===== src/rtl/write_back_arbiter.sv =====
// Round-robin write-back arbiter: FUs share one registered write-back port.
// Optional contention counter enabled by DRAGONFANG_WB_CONTENTION_COUNTER_EN.
module write_back_arbiter #(
  parameter int NUMBER_FUNCTIONAL_UNITS = 21,
  parameter int NUMBER_REQUESTERS       = NUMBER_FUNCTIONAL_UNITS,
  parameter int COUNTER_WIDTH           = 32,
  parameter int TAG_WIDTH               = 6,
  parameter int DATA_WIDTH              = 32,
  localparam int PACKET_WIDTH           = TAG_WIDTH + DATA_WIDTH
) (
  input  logic                                      clock,
  input  logic                                      reset_n,
  input  logic [NUMBER_REQUESTERS-1:0]              request_valid,
  input  logic [NUMBER_REQUESTERS*PACKET_WIDTH-1:0] request_packet,
  output logic [NUMBER_REQUESTERS-1:0]              request_ready,
  output logic                                      write_back_valid,
  output logic [PACKET_WIDTH-1:0]                   write_back_packet,
  input  logic                                      write_back_ready
`ifdef DRAGONFANG_WB_CONTENTION_COUNTER_EN
  ,
  output logic [COUNTER_WIDTH-1:0]                  contention_count
`endif
);

  localparam int PTR_W = (NUMBER_REQUESTERS > 1) ? $clog2(NUMBER_REQUESTERS) : 1;
  localparam logic [PTR_W:0] N_EXT = (PTR_W+1)'(NUMBER_REQUESTERS);
  localparam logic [PTR_W-1:0] LAST_IDX = PTR_W'(NUMBER_REQUESTERS - 1);
  localparam logic [NUMBER_REQUESTERS-1:0] ONE = NUMBER_REQUESTERS'(1);

  logic [PTR_W-1:0]             last_grant;
  logic [PTR_W-1:0]             grant_idx;
  logic                         grant_any;
  logic                         accept;
  logic                         grant;
  logic [NUMBER_REQUESTERS-1:0] grant_onehot;
  logic [PACKET_WIDTH-1:0]      sel_packet;

  assign accept = ~write_back_valid | write_back_ready;
  assign grant  = grant_any & accept & reset_n;

  // Search starts one past the last winner and wraps; first valid requester wins.
  always_comb begin
    logic [PTR_W:0]   sum;
    logic [PTR_W-1:0] cand;
    grant_idx = '0;
    grant_any = 1'b0;
    sum       = '0;
    cand      = '0;
    for (int i = 1; i <= NUMBER_REQUESTERS; i++) begin
      sum = {1'b0, last_grant} + (PTR_W+1)'(i);
      if (sum >= N_EXT) sum = sum - N_EXT;
      cand = sum[PTR_W-1:0];
      if (!grant_any && request_valid[cand]) begin
        grant_any = 1'b1;
        grant_idx = cand;
      end
    end
  end

  assign grant_onehot  = ONE << grant_idx;
  assign request_ready = grant ? grant_onehot : '0;

  // AND-OR select of the granted packet; only feeds the output register.
  always_comb begin
    sel_packet = '0;
    for (int i = 0; i < NUMBER_REQUESTERS; i++) begin
      if (grant_onehot[i]) sel_packet = sel_packet | request_packet[i*PACKET_WIDTH +: PACKET_WIDTH];
    end
  end

  always_ff @(posedge clock or negedge reset_n) begin
    if (!reset_n) begin
      write_back_valid  <= 1'b0;
      write_back_packet <= '0;
      last_grant        <= LAST_IDX;
    end else if (accept) begin
      write_back_valid <= grant_any;
      if (grant_any) begin
        write_back_packet <= sel_packet;
        last_grant        <= grant_idx;
      end
    end
  end

`ifdef DRAGONFANG_WB_CONTENTION_COUNTER_EN
  logic multi_valid;

  // Clearing the lowest set bit leaves something only when two or more are set.
  assign multi_valid = |(request_valid & (request_valid - ONE));

  always_ff @(posedge clock or negedge reset_n) begin
    if (!reset_n) begin
      contention_count <= '0;
    end else if (multi_valid && (contention_count != '1)) begin
      contention_count <= contention_count + COUNTER_WIDTH'(1);
    end
  end
`endif

endmodule


===== config.mk =====
export PLATFORM = asap7
export DESIGN_NAME = write_back_arbiter
export DESIGN_NICKNAME = d
export VERILOG_FILES = /design/src/rtl/write_back_arbiter.sv
export SDC_FILE = /design/constraint.sdc
export NUM_CORES = 1
export LEC_CHECK = 0
export ABC_AREA = 1
export BUFFER_PORTS_ARGS = -buffer_cell BUFx2_ASAP7_75t_R
export CAP_MARGIN = 25
export CORE_AREA = 0.8 0.8 29.2 29.4
export CORNER = BC
export DETAILED_ROUTE_END_ITERATION = 6
export DIE_AREA = 0 0 30 30.2
export PLACE_DENSITY = 0.77
export SKIP_LAST_GASP = 1
export SYNTH_ARGS = -nofsm -noshare
export SYNTH_HDL_FRONTEND = slang
export SYNTH_SLANG_ARGS = --single-unit

===== constraint.sdc =====
# times in ps, capacitances in fF
create_clock -name clock -period 2300 [get_ports clock]
set_input_delay 460 -clock clock [delete_from_list [all_inputs] [get_ports clock]]
set_output_delay 460 -clock clock [all_outputs]
set_load 10 [all_outputs]

# --- Word level (Yosys, flattened, before mapping) ---
# Cells that the tools add are included.
op_classes:
  mul: 0
  n_reduce_logical: 41
  n_mux: 127
  n_div: 0
  bitwise_logic: 24
  n_lt_le_gt_ge: 42
  addsub: 42
  n_eq_ne: 0
  n_shift: 1
ops:
  columns: ["cell", "n"]
  rows:
  - ["$mux 38", 21]
  - ["$or 38x38->38", 20]
  - ["$mux 5", 42]
  - ["$ge 6x5->1 const B", 21]
  - ["$lt 5x6->1 const B", 21]
  - ["$bmux 1 s5", 21]
  - ["$sub 5x5->5 const B", 21]
  - ["$add 5x4->6 const B", 8]
  - ["$mux 1", 42]
  - ["$add 5x5->6 const B", 6]
  - ["$add 5x3->6 const B", 4]
  - ["$mux 21", 1]
  - ["$shl 1x5->21 const A", 1]
  - ["$logic_and 1x1->1", 20]
  - ["$logic_not 1->1", 20]
  - ["$add 5x2->6 const B", 2]
  - ["$add 5x1->6 const B", 1]
  - ["$and 1x1->1", 2]
  - ["$reduce_and 2->1", 1]
  - ["$not 1->1", 1]
  - ["$or 1x1->1", 1]
totals:
  out_inout_bits: 60
  romBits: 0
  register_bits: 44
  ramBits: 0
  mem_count: 0
  latch_bits: 0

# --- Longest topological paths before layout ---
# Gate-level depths: netlist (run 1).
logic_depth:
  ltp_word: 108
  mapped_depth: 38
  depth_no_buf: 35

# --- Least setup slack after synthesis (run 1) ---
# Ideal clock, no wire load.
synth_timing:
  path_kind: "input to output"
  from: "in request_valid[13]"
  to: "out request_ready[17]"
  cell_stages: 27
  arrival_ps: 975.6
  required_time_ps: 1840.0
  setup_slack_ps: 864.4
  path_cell_list: "BUFx2 INVx1 NOR2x1 AO21x1 NOR2x1 AO21x1 NAND2x1 OAI21x1 NAND2x1 INVx1 OAI21x1 NOR3x2 NAND3x2 NOR3x2 NAND3x2 NOR3x2 NAND3x2 NOR3x2 NAND3x2 NOR2x2 NAND2x1 INVx1 NOR3x2 NAND2x1 NOR2x1 BUFx3 AND4x1"
synth_between:
  elab_chain_cells: 66
synth_rtl:
  columns: ["item", "line_no", "rtl"]
  rows:
  - ["from (decl)", "13", "input logic [NUMBER_REQUESTERS-1:0] request_valid,"]
  - ["$bmux 1 s5", "53", "if (!grant_any && request_valid[cand]) begin"]
  - ["$mux 1 (implied by the code)", "53", null]
  - ["$mux 1", "53", null]
  - ["$logic_not 1->1", "53", null]
  - ["$logic_and 1x1->1", "53", null]
  - ["$mux 1", "53", null]
  - ["$logic_not 1->1", "53", null]
  - ["$logic_and 1x1->1", "53", null]
  - ["[49 not listed]", null, null]
  - ["$logic_not 1->1", "53", null]
  - ["$logic_and 1x1->1", "53", null]
  - ["$mux 1", "53", null]
  - ["$logic_not 1->1", "53", null]
  - ["$logic_and 1x1->1", "53", null]
  - ["$mux 1", "53", null]
  - ["$and 1x1->1 (2 in a row)", "39", "assign grant = grant_any & accept & reset_n;"]
  - ["$mux 21 *", "61", "assign request_ready = grant ? grant_onehot : '0;"]
  - ["to (decl)", "15", "output logic [NUMBER_REQUESTERS-1:0] request_ready,"]
# Every way passes the cells marked *; elsewhere a longest branch is shown, timed or not. The select of a mux whose other input is x is not followed.

# --- Final worst setup path (run 1) ---
layout_timing:
  from: "in request_valid[13]"
  to: "out request_ready[1]"
# The elaborated chain is that of the path after synthesis.

==> results of run 1 <==
per-layer routing:
metal	routed length (um)	global-route usage [%]
M5	1200	7.39
M3	7480	41.3
M2	5120	44.4
M4	3980	19.2
M7	7	0.0495
M6	283	2.10
flip-flops by register name, summed over array words and instances, names as in the netlist:
name and flops:
last_grant 5, write_back_packet 38, write_back_valid 1
cell usage after synthesis, drive strengths merged:
master / n
NAND3: 234
XOR2: 5
INV: 831
OA211: 9
XNOR2: 1
AOI211: 8
OR3: 1
AO21: 268
TIEHI: 1
AOI221: 1
OR4: 11
AO221: 5
OA21: 112
AO22: 5
NOR3: 712
OA22: 4
AO32: 17
NOR2: 552
AND3: 64
AND2: 42
OAI21: 81
OAI22: 3
DFFASRHQN: 44
AOI21: 95
AND4: 44
NAND2: 492
AOI22: 3
BUF: 256
OR2: 2
worst min-delay path by stage:
stage | start | end | slack [ps]
final | write_back_packet[5] | write_back_packet[5] | 48
after global routing | write_back_packet[30] | write_back_packet[30] | 49
after CTS | write_back_packet[5] | write_back_packet[5] | 48
after detailed placement | write_back_packet[5] | write_back_packet[5] | 47
after global placement | write_back_packet[34] | write_back_packet[34] | 47
after floorplan | write_back_packet[15] | write_back_packet[15] | 74
worst max-delay path, delay by kind of cell:
kind | cells | cell delay, ps
simple gates | 17 | 498
buf+inv | 4 | 115
compound gates | 4 | 63
cell families after synthesis:
group                     synth area share [%]
and+or+nand+nor                           65.4
buffers and inverters                     14.4
AOI/OAI and AO/OA                         15.7
DFF                                       4.17
xor gates and xnor gates                 0.240
other                                   0.0109
stage by stage:
stage	utilization (%)	setup WS, ps	instance area, um2
floorplan	-	864	402
global placement	56.9	695	457
detailed placement	56.9	684	457
CTS	57.0	683	458
global route	57.1	637	459
finish	57.1	651	459
layout make-up:
cell class | count | area (um2) | share of cell area [%]
timing repair buffer | 912 | 68.0 | 14.8
clock inverter | 2 | 0.175 | 0.0381
tap | 263 | 7.67 | 1.67
tie | 44 | 1.92 | 0.419
multi-input combinational | 2771 | 327 | 71.2
inverter | 831 | 36.6 | 7.98
sequential | 44 | 16.7 | 3.63
clock buffer | 6 | 1.05 | 0.229
==> impl_metrics.csv, run 1 <==
group,metric,value,unit
finish,fin_cells,4873,
sta,fin_skew,1.57,ps
sta,hold_slack,47.8,ps
clock_tree,cts.repair.resized,0,
clock_tree,cts_tree,"built",
setup_path,critPathSlowestCell,"NAND2x2",
setup_path,worstSetupPathType,"input port to primary output",
clock_tree,clockBufferDepth,2,
drt,first_pass_iters,7,
synth,ys_seq_elements,44,
setup_path,reg2reg_depth,32,
drt,drcViolationCount,0,
setup_path,cp-endpoint,"request_ready[1]",
flow_run,cap_violations,0,
clock_tree,cts-htree-levels,2,
grt,grt_overflow,0,
placement,port_buffers,881,
finish,final_nets,5431,
floorplan,dieHeight,30.2,um
drt,viasPerCell,8.15,
sta,rsz0062_at_grt,"false",
drt,wl_per_cell,3.71,um
clock_tree,cts_made_buffers,5,
synth,postSynthAreaPerCell,0.103,um2
clock_tree,cts-root-buf,"BUFx8",
sta,period_needed,1649,ps
synth,yosys.area.top_type_share,28.2,%
floorplan,die_x,30,um
clock_tree,cts_setup_buffers,0,
setup_path,rr_endpoint,"write_back_packet[3]",
setup_path,start_kind,"input port",
grt,grt_pass1_wl,23800,um
setup_path,cp_max_fo,35,
synth,ys_types,41,
grt,grt_use_total,22.9,%
finish,layout-drive-gt1-share,25.2,%
sta,worst_slew_pin_slew,286,ps
placement,placed_cells,4863,
grt,grt_pass1_vias,33600,
clock_tree,clk_latency,40,ps
synth,synthCells,3903,
synth,ys_seq_area_share,4.17,%
synth,ys.warnings.count,1,
setup_path,r2r_slack,1087,ps
sta,timing.slew.headroom,10.6,%
drt,drt-total-wl,18100,um
sta,tns,0,ps
finish,final_cell_mix,"BUFx2, INVx1, NOR3x1",
setup_path,rr_startpoint,"last_grant[0]",
setup_path,startpoint,"request_valid[13]",
placement,place.gp.congestion,0.777,
synth,syn_area,400,um2
status,outcome,"finished, final reports clean",
setup_path,max_stage_delay,98,ps
drt,dr_total_vias,39700,
clock_tree,clock_sinks,44,
drt,postRouteAntennaNets,0,
synth,yosys.area.top_type,"NOR3x1",
finish,areaGrowthSynthToFinish,14.6,%
finish,final_common_cell,"BUFx2",
clock_tree,path_clk_slew,14,ps
sta,setup_viol,0,
finish,nFillCells,4609,
floorplan,die_area,906,um2
floorplan,rows,105,
floorplan,ios,882,
clock_tree,cts_hold_buf,0,
sta,max_freq,606,MHz
setup_path,critPathCaptureType,"primary output",
floorplan,core-area,804,um2
sta,slew_violations,0,
finish,num_antenna_cells,0,
worst_hold_path,hp-class,"register to register",
sta,hold_viol,0,
sta,period_share,71.7,%
setup_path,arrival,1189,ps
grt,grt_max_degree,101,
placement,dpl.hpwl,15100,um
worst_hold_path,hold_depth,3,
synth,synth.area.top_cells,"NOR3x1, NOR2x1, NAND2x1",
floorplan,start_util,49.8,%
setup_path,crit_required,1840,ps
drt,drt_iter0_markers,910,
Power of run 1 is not shown: default switching activity piles up to over one toggle a cycle in this logic, so the estimate is an artifact.
==> run 2, diff against run 1 <==
--- a/config.mk
+++ b/config.mk
@@ -8,10 +8,10 @@
 export ABC_AREA = 1
 export BUFFER_PORTS_ARGS = -buffer_cell BUFx2_ASAP7_75t_R
 export CAP_MARGIN = 25
-export CORE_AREA = 0.8 0.8 29.2 29.4
+export CORE_AREA = 0.8 0.8 29.3 29.5
 export CORNER = BC
 export DETAILED_ROUTE_END_ITERATION = 6
-export DIE_AREA = 0 0 30 30.2
+export DIE_AREA = 0 0 30.1 30.3
 export PLACE_DENSITY = 0.77
 export SKIP_LAST_GASP = 1
 export SYNTH_ARGS = -nofsm -noshare
==> constraint.sdc (replaced) <==
# times in ps, capacitances in fF
create_clock -name clock -period 1520 [get_ports clock]
set_input_delay 304 -clock clock [delete_from_list [all_inputs] [get_ports clock]]
set_output_delay 304 -clock clock [all_outputs]
set_load 10 [all_outputs]
==> impl_metrics.csv, run 2 (synthesis gave the netlist of run 1 again) <==
group,metric,value,unit
setup_path,crit_required,1216,ps
finish,reg.largest.list,"write_back_packet: 38 flops, last_grant: 5 flops, write_back_valid: 1 flops",
clock_tree,clockBufferDepth,2,
finish,top_register,"write_back_packet",
floorplan,core-area,814,um2
drt,wl_per_cell,3.66,um
grt,grt_use_m3,39.4,%
sta,period_share,88.9,%
sta,worst_slew_pin_slew,278,ps
placement,dpl.hpwl,14900,um
finish,final_nets,5432,
clock_tree,clock_sinks,44,
finish,areaGrowthSynthToFinish,14.8,%
grt,grt_pass1_wl,23600,um
clock_tree,cts_hold_buf,0,
floorplan,dieHeight,30.3,um
grt,use_m4,21.1,%
placement,place.gp.congestion,0.775,
drt,viasPerCell,8.02,
drt,drt-total-wl,17800,um
finish,nFillCells,4605,
drt,postRouteAntennaNets,0,
setup_path,critPathBufInv,4,
grt,top_usage_layer,"M2",
finish,num_antenna_cells,0,
clock_tree,cts-root-buf,"BUFx8",
worst_hold_path,hp-class,"register to register",
floorplan,die_area,912,um2
sta,max_freq,740,MHz
grt,grt_max_degree,85,
sta,slew_violations,0,
floorplan,die_x,30.1,um
clock_tree,cts_made_buffers,5,
sta,timing.slew.headroom,13.1,%
flow_run,cap_violations,0,
finish,layout-drive-gt1-share,25.2,%
status,outcome,"complete, but fails checks",
finish,largest_reg_flops,38,
floorplan,ios,882,
floorplan,rows,106,
grt,grt_use_total,22.5,%
setup_path,max_stage_delay,72,ps
setup_path,worstSetupPathType,"input port to primary output",
finish,final_common_cell,"BUFx2",
drt,drt_iter0_markers,908,
clock_tree,cts-htree-levels,2,
sta,setup_viol,0,
grt,grt_overflow,0,
sta,rsz0062_at_grt,"false",
setup_path,start_kind,"input port",
drt,first_pass_iters,7,
setup_path,critPathCaptureType,"primary output",
grt,grtUsagem2,41.8,%
floorplan,start_util,49.2,%
sta,period_needed,1351,ps
clock_tree,cts_setup_buffers,0,
sta,tns,0,ps
drt,drcViolationCount,1,
setup_path,arrival,1047,ps
setup_path,critPathSlowestCell,"NAND2x2",
status,violations,"DRC",
finish,final_cell_mix,"BUFx2, INVx1, NOR3x1",
setup_path,cpLargestDelayFamily,"simple AND/OR/NAND/NOR gates",
sta,fin_skew,3.66,ps
clock_tree,cts.repair.resized,0,
sta,hold_viol,0,
clock_tree,path_clk_slew,13,ps
clock_tree,cts_tree,"built",
grt,grt_pass1_vias,33600,
clock_tree,clk_latency,41,ps
placement,port_buffers,881,
setup_path,cp_max_fo,30,
drt,dr_total_vias,39100,
-- run 2: tightest hold or removal path: stages (launching register included) --
cell         delay (ps)
DFFASRHQNx1          38
INVx1                 8
NOR2x1                8
AOI21x1               6
-- run 2: routing by layer --
layer  up-vias  wire length (um)  part of all wire (%)
M6          14               231                   1.3
M7           -                 7                 0.039
M4        1152              4200                    24
M5         190              1250                   7.0
M1       13800                 -                     -
M3        4470              7340                    41
M2       19500              4800                    27
-- run 2: cell type report --
type | count | area, um2 | area share (%)
Multi-Input combinational cell | 2771 | 327 | 71.1
Timing Repair Buffer | 913 | 68.4 | 14.9
Inverter | 831 | 36.6 | 7.97
Sequential cell | 44 | 16.7 | 3.63
Clock buffer | 7 | 1.12 | 0.244
Tie cell | 44 | 1.92 | 0.419
Tap cell | 266 | 7.76 | 1.69
Clock inverter | 1 | 0.0875 | 0.0190
-- run 2: path summary, 6_finish.rpt --
| check | start | to | slack (ps) | depth (start not counted) |
|---|---|---|---|---|
| setup / recovery | request_valid[13] | request_ready[1] | 169 | 25 |
| hold / removal | write_back_packet[8] | write_back_packet[8] | 48 | 3 |
| setup reg to reg | last_grant[4] | write_back_packet[17] | 338 | 34 |
| hold reg to reg | write_back_packet[8] | write_back_packet[8] | 48 | 3 |
| max in group asynchronous | reset_n | last_grant[4] | 1132 | 2 |
| min in group asynchronous | reset_n | write_back_packet[14] | 273 | 1 |
-- run 2: per-stage QoR --
| stage | util, % | worst slack, ps | hold WS, ps | area, um2 | cells |
|---|---|---|---|---|---|
| finish | 56.4 | 169 | 48.0 | 459 | 4877 |
| global route | 56.4 | 156 | 49.9 | 459 | 4877 |
| CTS | 56.3 | 199 | 48.2 | 459 | 4874 |
| detailed placement | 56.1 | 202 | 47.6 | 457 | 4866 |
| global placement | 56.1 | 211 | 47.3 | 457 | 4865 |
| floorplan | - | 396 | 74.1 | 402 | 3946 |
Power of run 2 is left out for the same reason.
==> run 3, diff against run 2 <==
==> constraint.sdc (replaced) <==
# times in ps, capacitances in fF
create_clock -name clock -period 1510 [get_ports clock]
set_input_delay 302 -clock clock [delete_from_list [all_inputs] [get_ports clock]]
set_output_delay 302 -clock clock [all_outputs]
set_load 10 [all_outputs]
==> impl_metrics.csv, run 3 (synthesis gave the netlist of run 1 again) <==
group,metric,value,unit
status,outcome,"finished, final reports clean",
sta,hold_slack,47.9,ps
setup_path,critPathCaptureType,"primary output",
floorplan,start_util,49.2,%
sta,tns,0,ps
worst_hold_path,hp-class,"register to register",
drt,drt-m2-wl,4730,um
finish,multiInputGateArea,327,um2
setup_path,start_kind,"register",
finish,nFillCells,4724,
clock_tree,cts.repair.resized,0,
drt,drt-total-wl,17800,um
worst_hold_path,hold_depth,3,
setup_path,rr_startpoint,"last_grant[4]",
finish,reg.largest.list,"write_back_packet: 38 flops, last_grant: 5 flops, write_back_valid: 1 flops",
floorplan,core-area,814,um2
drt,first_pass_iters,5,
setup_path,reg2reg_depth,33,
drt,postRouteAntennaNets,0,
finish,final_common_cell,"BUFx2",
clock_tree,clk_latency,41,ps
setup_path,rr_endpoint,"write_back_packet[8]",
finish,areaGrowthSynthToFinish,14.6,%
finish,largest_reg_flops,38,
placement,placed_cell_area,458,um2
sta,hold_viol,0,
drt,drt_iter0_markers,963,
floorplan,ios,882,
clock_tree,clock_sinks,44,
sta,slew_violations,0,
placement,port_buffers,881,
sta,period_needed,1391,ps
sta,timing.slew.headroom,7.34,%
grt,grt_max_degree,75,
clock_tree,cts-root-buf,"BUFx8",
drt,wl_m3,7220,um
grt,grt_overflow,0,
floorplan,dieHeight,30.3,um
clock_tree,cts_tree,"built",
clock_tree,path_clk_slew,16,ps
placement,placed_cells,4866,
setup_path,r2r_slack,264,ps
setup_path,arrival,1089,ps
floorplan,die_area,912,um2
floorplan,die_x,30.1,um
setup_path,critPathSlowestCell,"NAND2x2",
worst_hold_path,min_to,"write_back_packet[19]",
drt,viasPerCell,8.10,
finish,seqCellArea,16.7,um2
clock_tree,cts_made_buffers,5,
setup_path,crit_required,1208,ps
drt,m4_length,4240,um
finish,num_antenna_cells,0,
setup_path,worstSetupPathType,"register to primary output",
finish,top_register,"write_back_packet",
placement,place.gp.congestion,0.746,
finish,final_cell_mix,"BUFx2, INVx1, NOR3x1",
sta,rsz0062_at_grt,"false",
sta,setup_viol,0,
clock_tree,cts-htree-levels,2,
clock_tree,cts_setup_buffers,0,
grt,grt_use_total,22.5,%
finish,fin_cells,4874,
finish,final_nets,5429,
sta,fin_skew,3.63,ps
clock_tree,cts_hold_buf,0,
setup_path,cp_max_fo,36,
drt,drcViolationCount,0,
sta,worst_slew_pin_slew,297,ps
placement,dpl.hpwl,15000,um
setup_path,max_stage_delay,118,ps
sta,max_freq,719,MHz
drt,wl_per_cell,3.65,um
grt,grt_pass1_vias,33900,
finish,layout-drive-gt1-share,25.1,%
grt,grt_pass1_wl,23600,um
drt,dr_total_vias,39500,
clock_tree,clockBufferDepth,2,
setup_path,startpoint,"last_grant[4]",
sta,period_share,92.1,%
floorplan,rows,106,
flow_run,cap_violations,0,
worst_hold_path,hp-start,"write_back_packet[19]",
finish,finalInstanceArea,459,um2
[run 3: cell types whose count changed in the layout (fill, tap and decap cells not counted)]
cell | before | now
BUFx16f | 3 | 1
BUFx2 | 882 | 881
BUFx3 | 18 | 17
BUFx8 | 6 | 5
INVx3 | 3 | 4
INVx5 | 0 | 1
[run 3: worst max-delay path: cells and delay by family (launching register included)]
family                 cells  cell delay, ps
AND/OR/NAND/NOR           18             624
buffers and inverters      4             166
flip-flops                 1             115
AO/OA/AOI/OAI              6              92
[run 3: layout make-up]
cell class	instances	share of cell area, %
multi-input combinational	2771	71.3
tap	266	1.69
inverter	831	7.99
clock buffer	5	0.191
clock inverter	3	0.0572
sequential	44	3.64
timing repair buffer	910	14.8
tie	44	0.420
[run 3: worst max path at each step]
stage | end | slack, ps | cells after the start
after floorplan | request_ready[17] | 390 | 27
after global placement | request_ready[1] | 182 | 25
after detailed placement | request_ready[1] | 173 | 25
after CTS | request_ready[1] | 153 | 28
after global routing | request_ready[1] | 110 | 28
final | request_ready[1] | 119 | 28
[run 3: stage by stage]
step,utilization [%],setup slack [ps]
after CTS,56.3,153
after global placement,56.1,182
after detailed placement,56.2,173
after global routing,56.3,110
final,56.3,119
after floorplan,-,390
[run 3: layer usage]
layer  GRT usage (%)  vias up  part of all wire, %
M1                 -    13800                    -
M4              21.3     1209                   24
M2              41.4    19700                   27
M7            0.0423        -                0.084
M5              8.98      191                  7.3
M3              39.1     4610                   41
M6              2.10       16                  1.6
Power of run 3 is left out for the same reason.
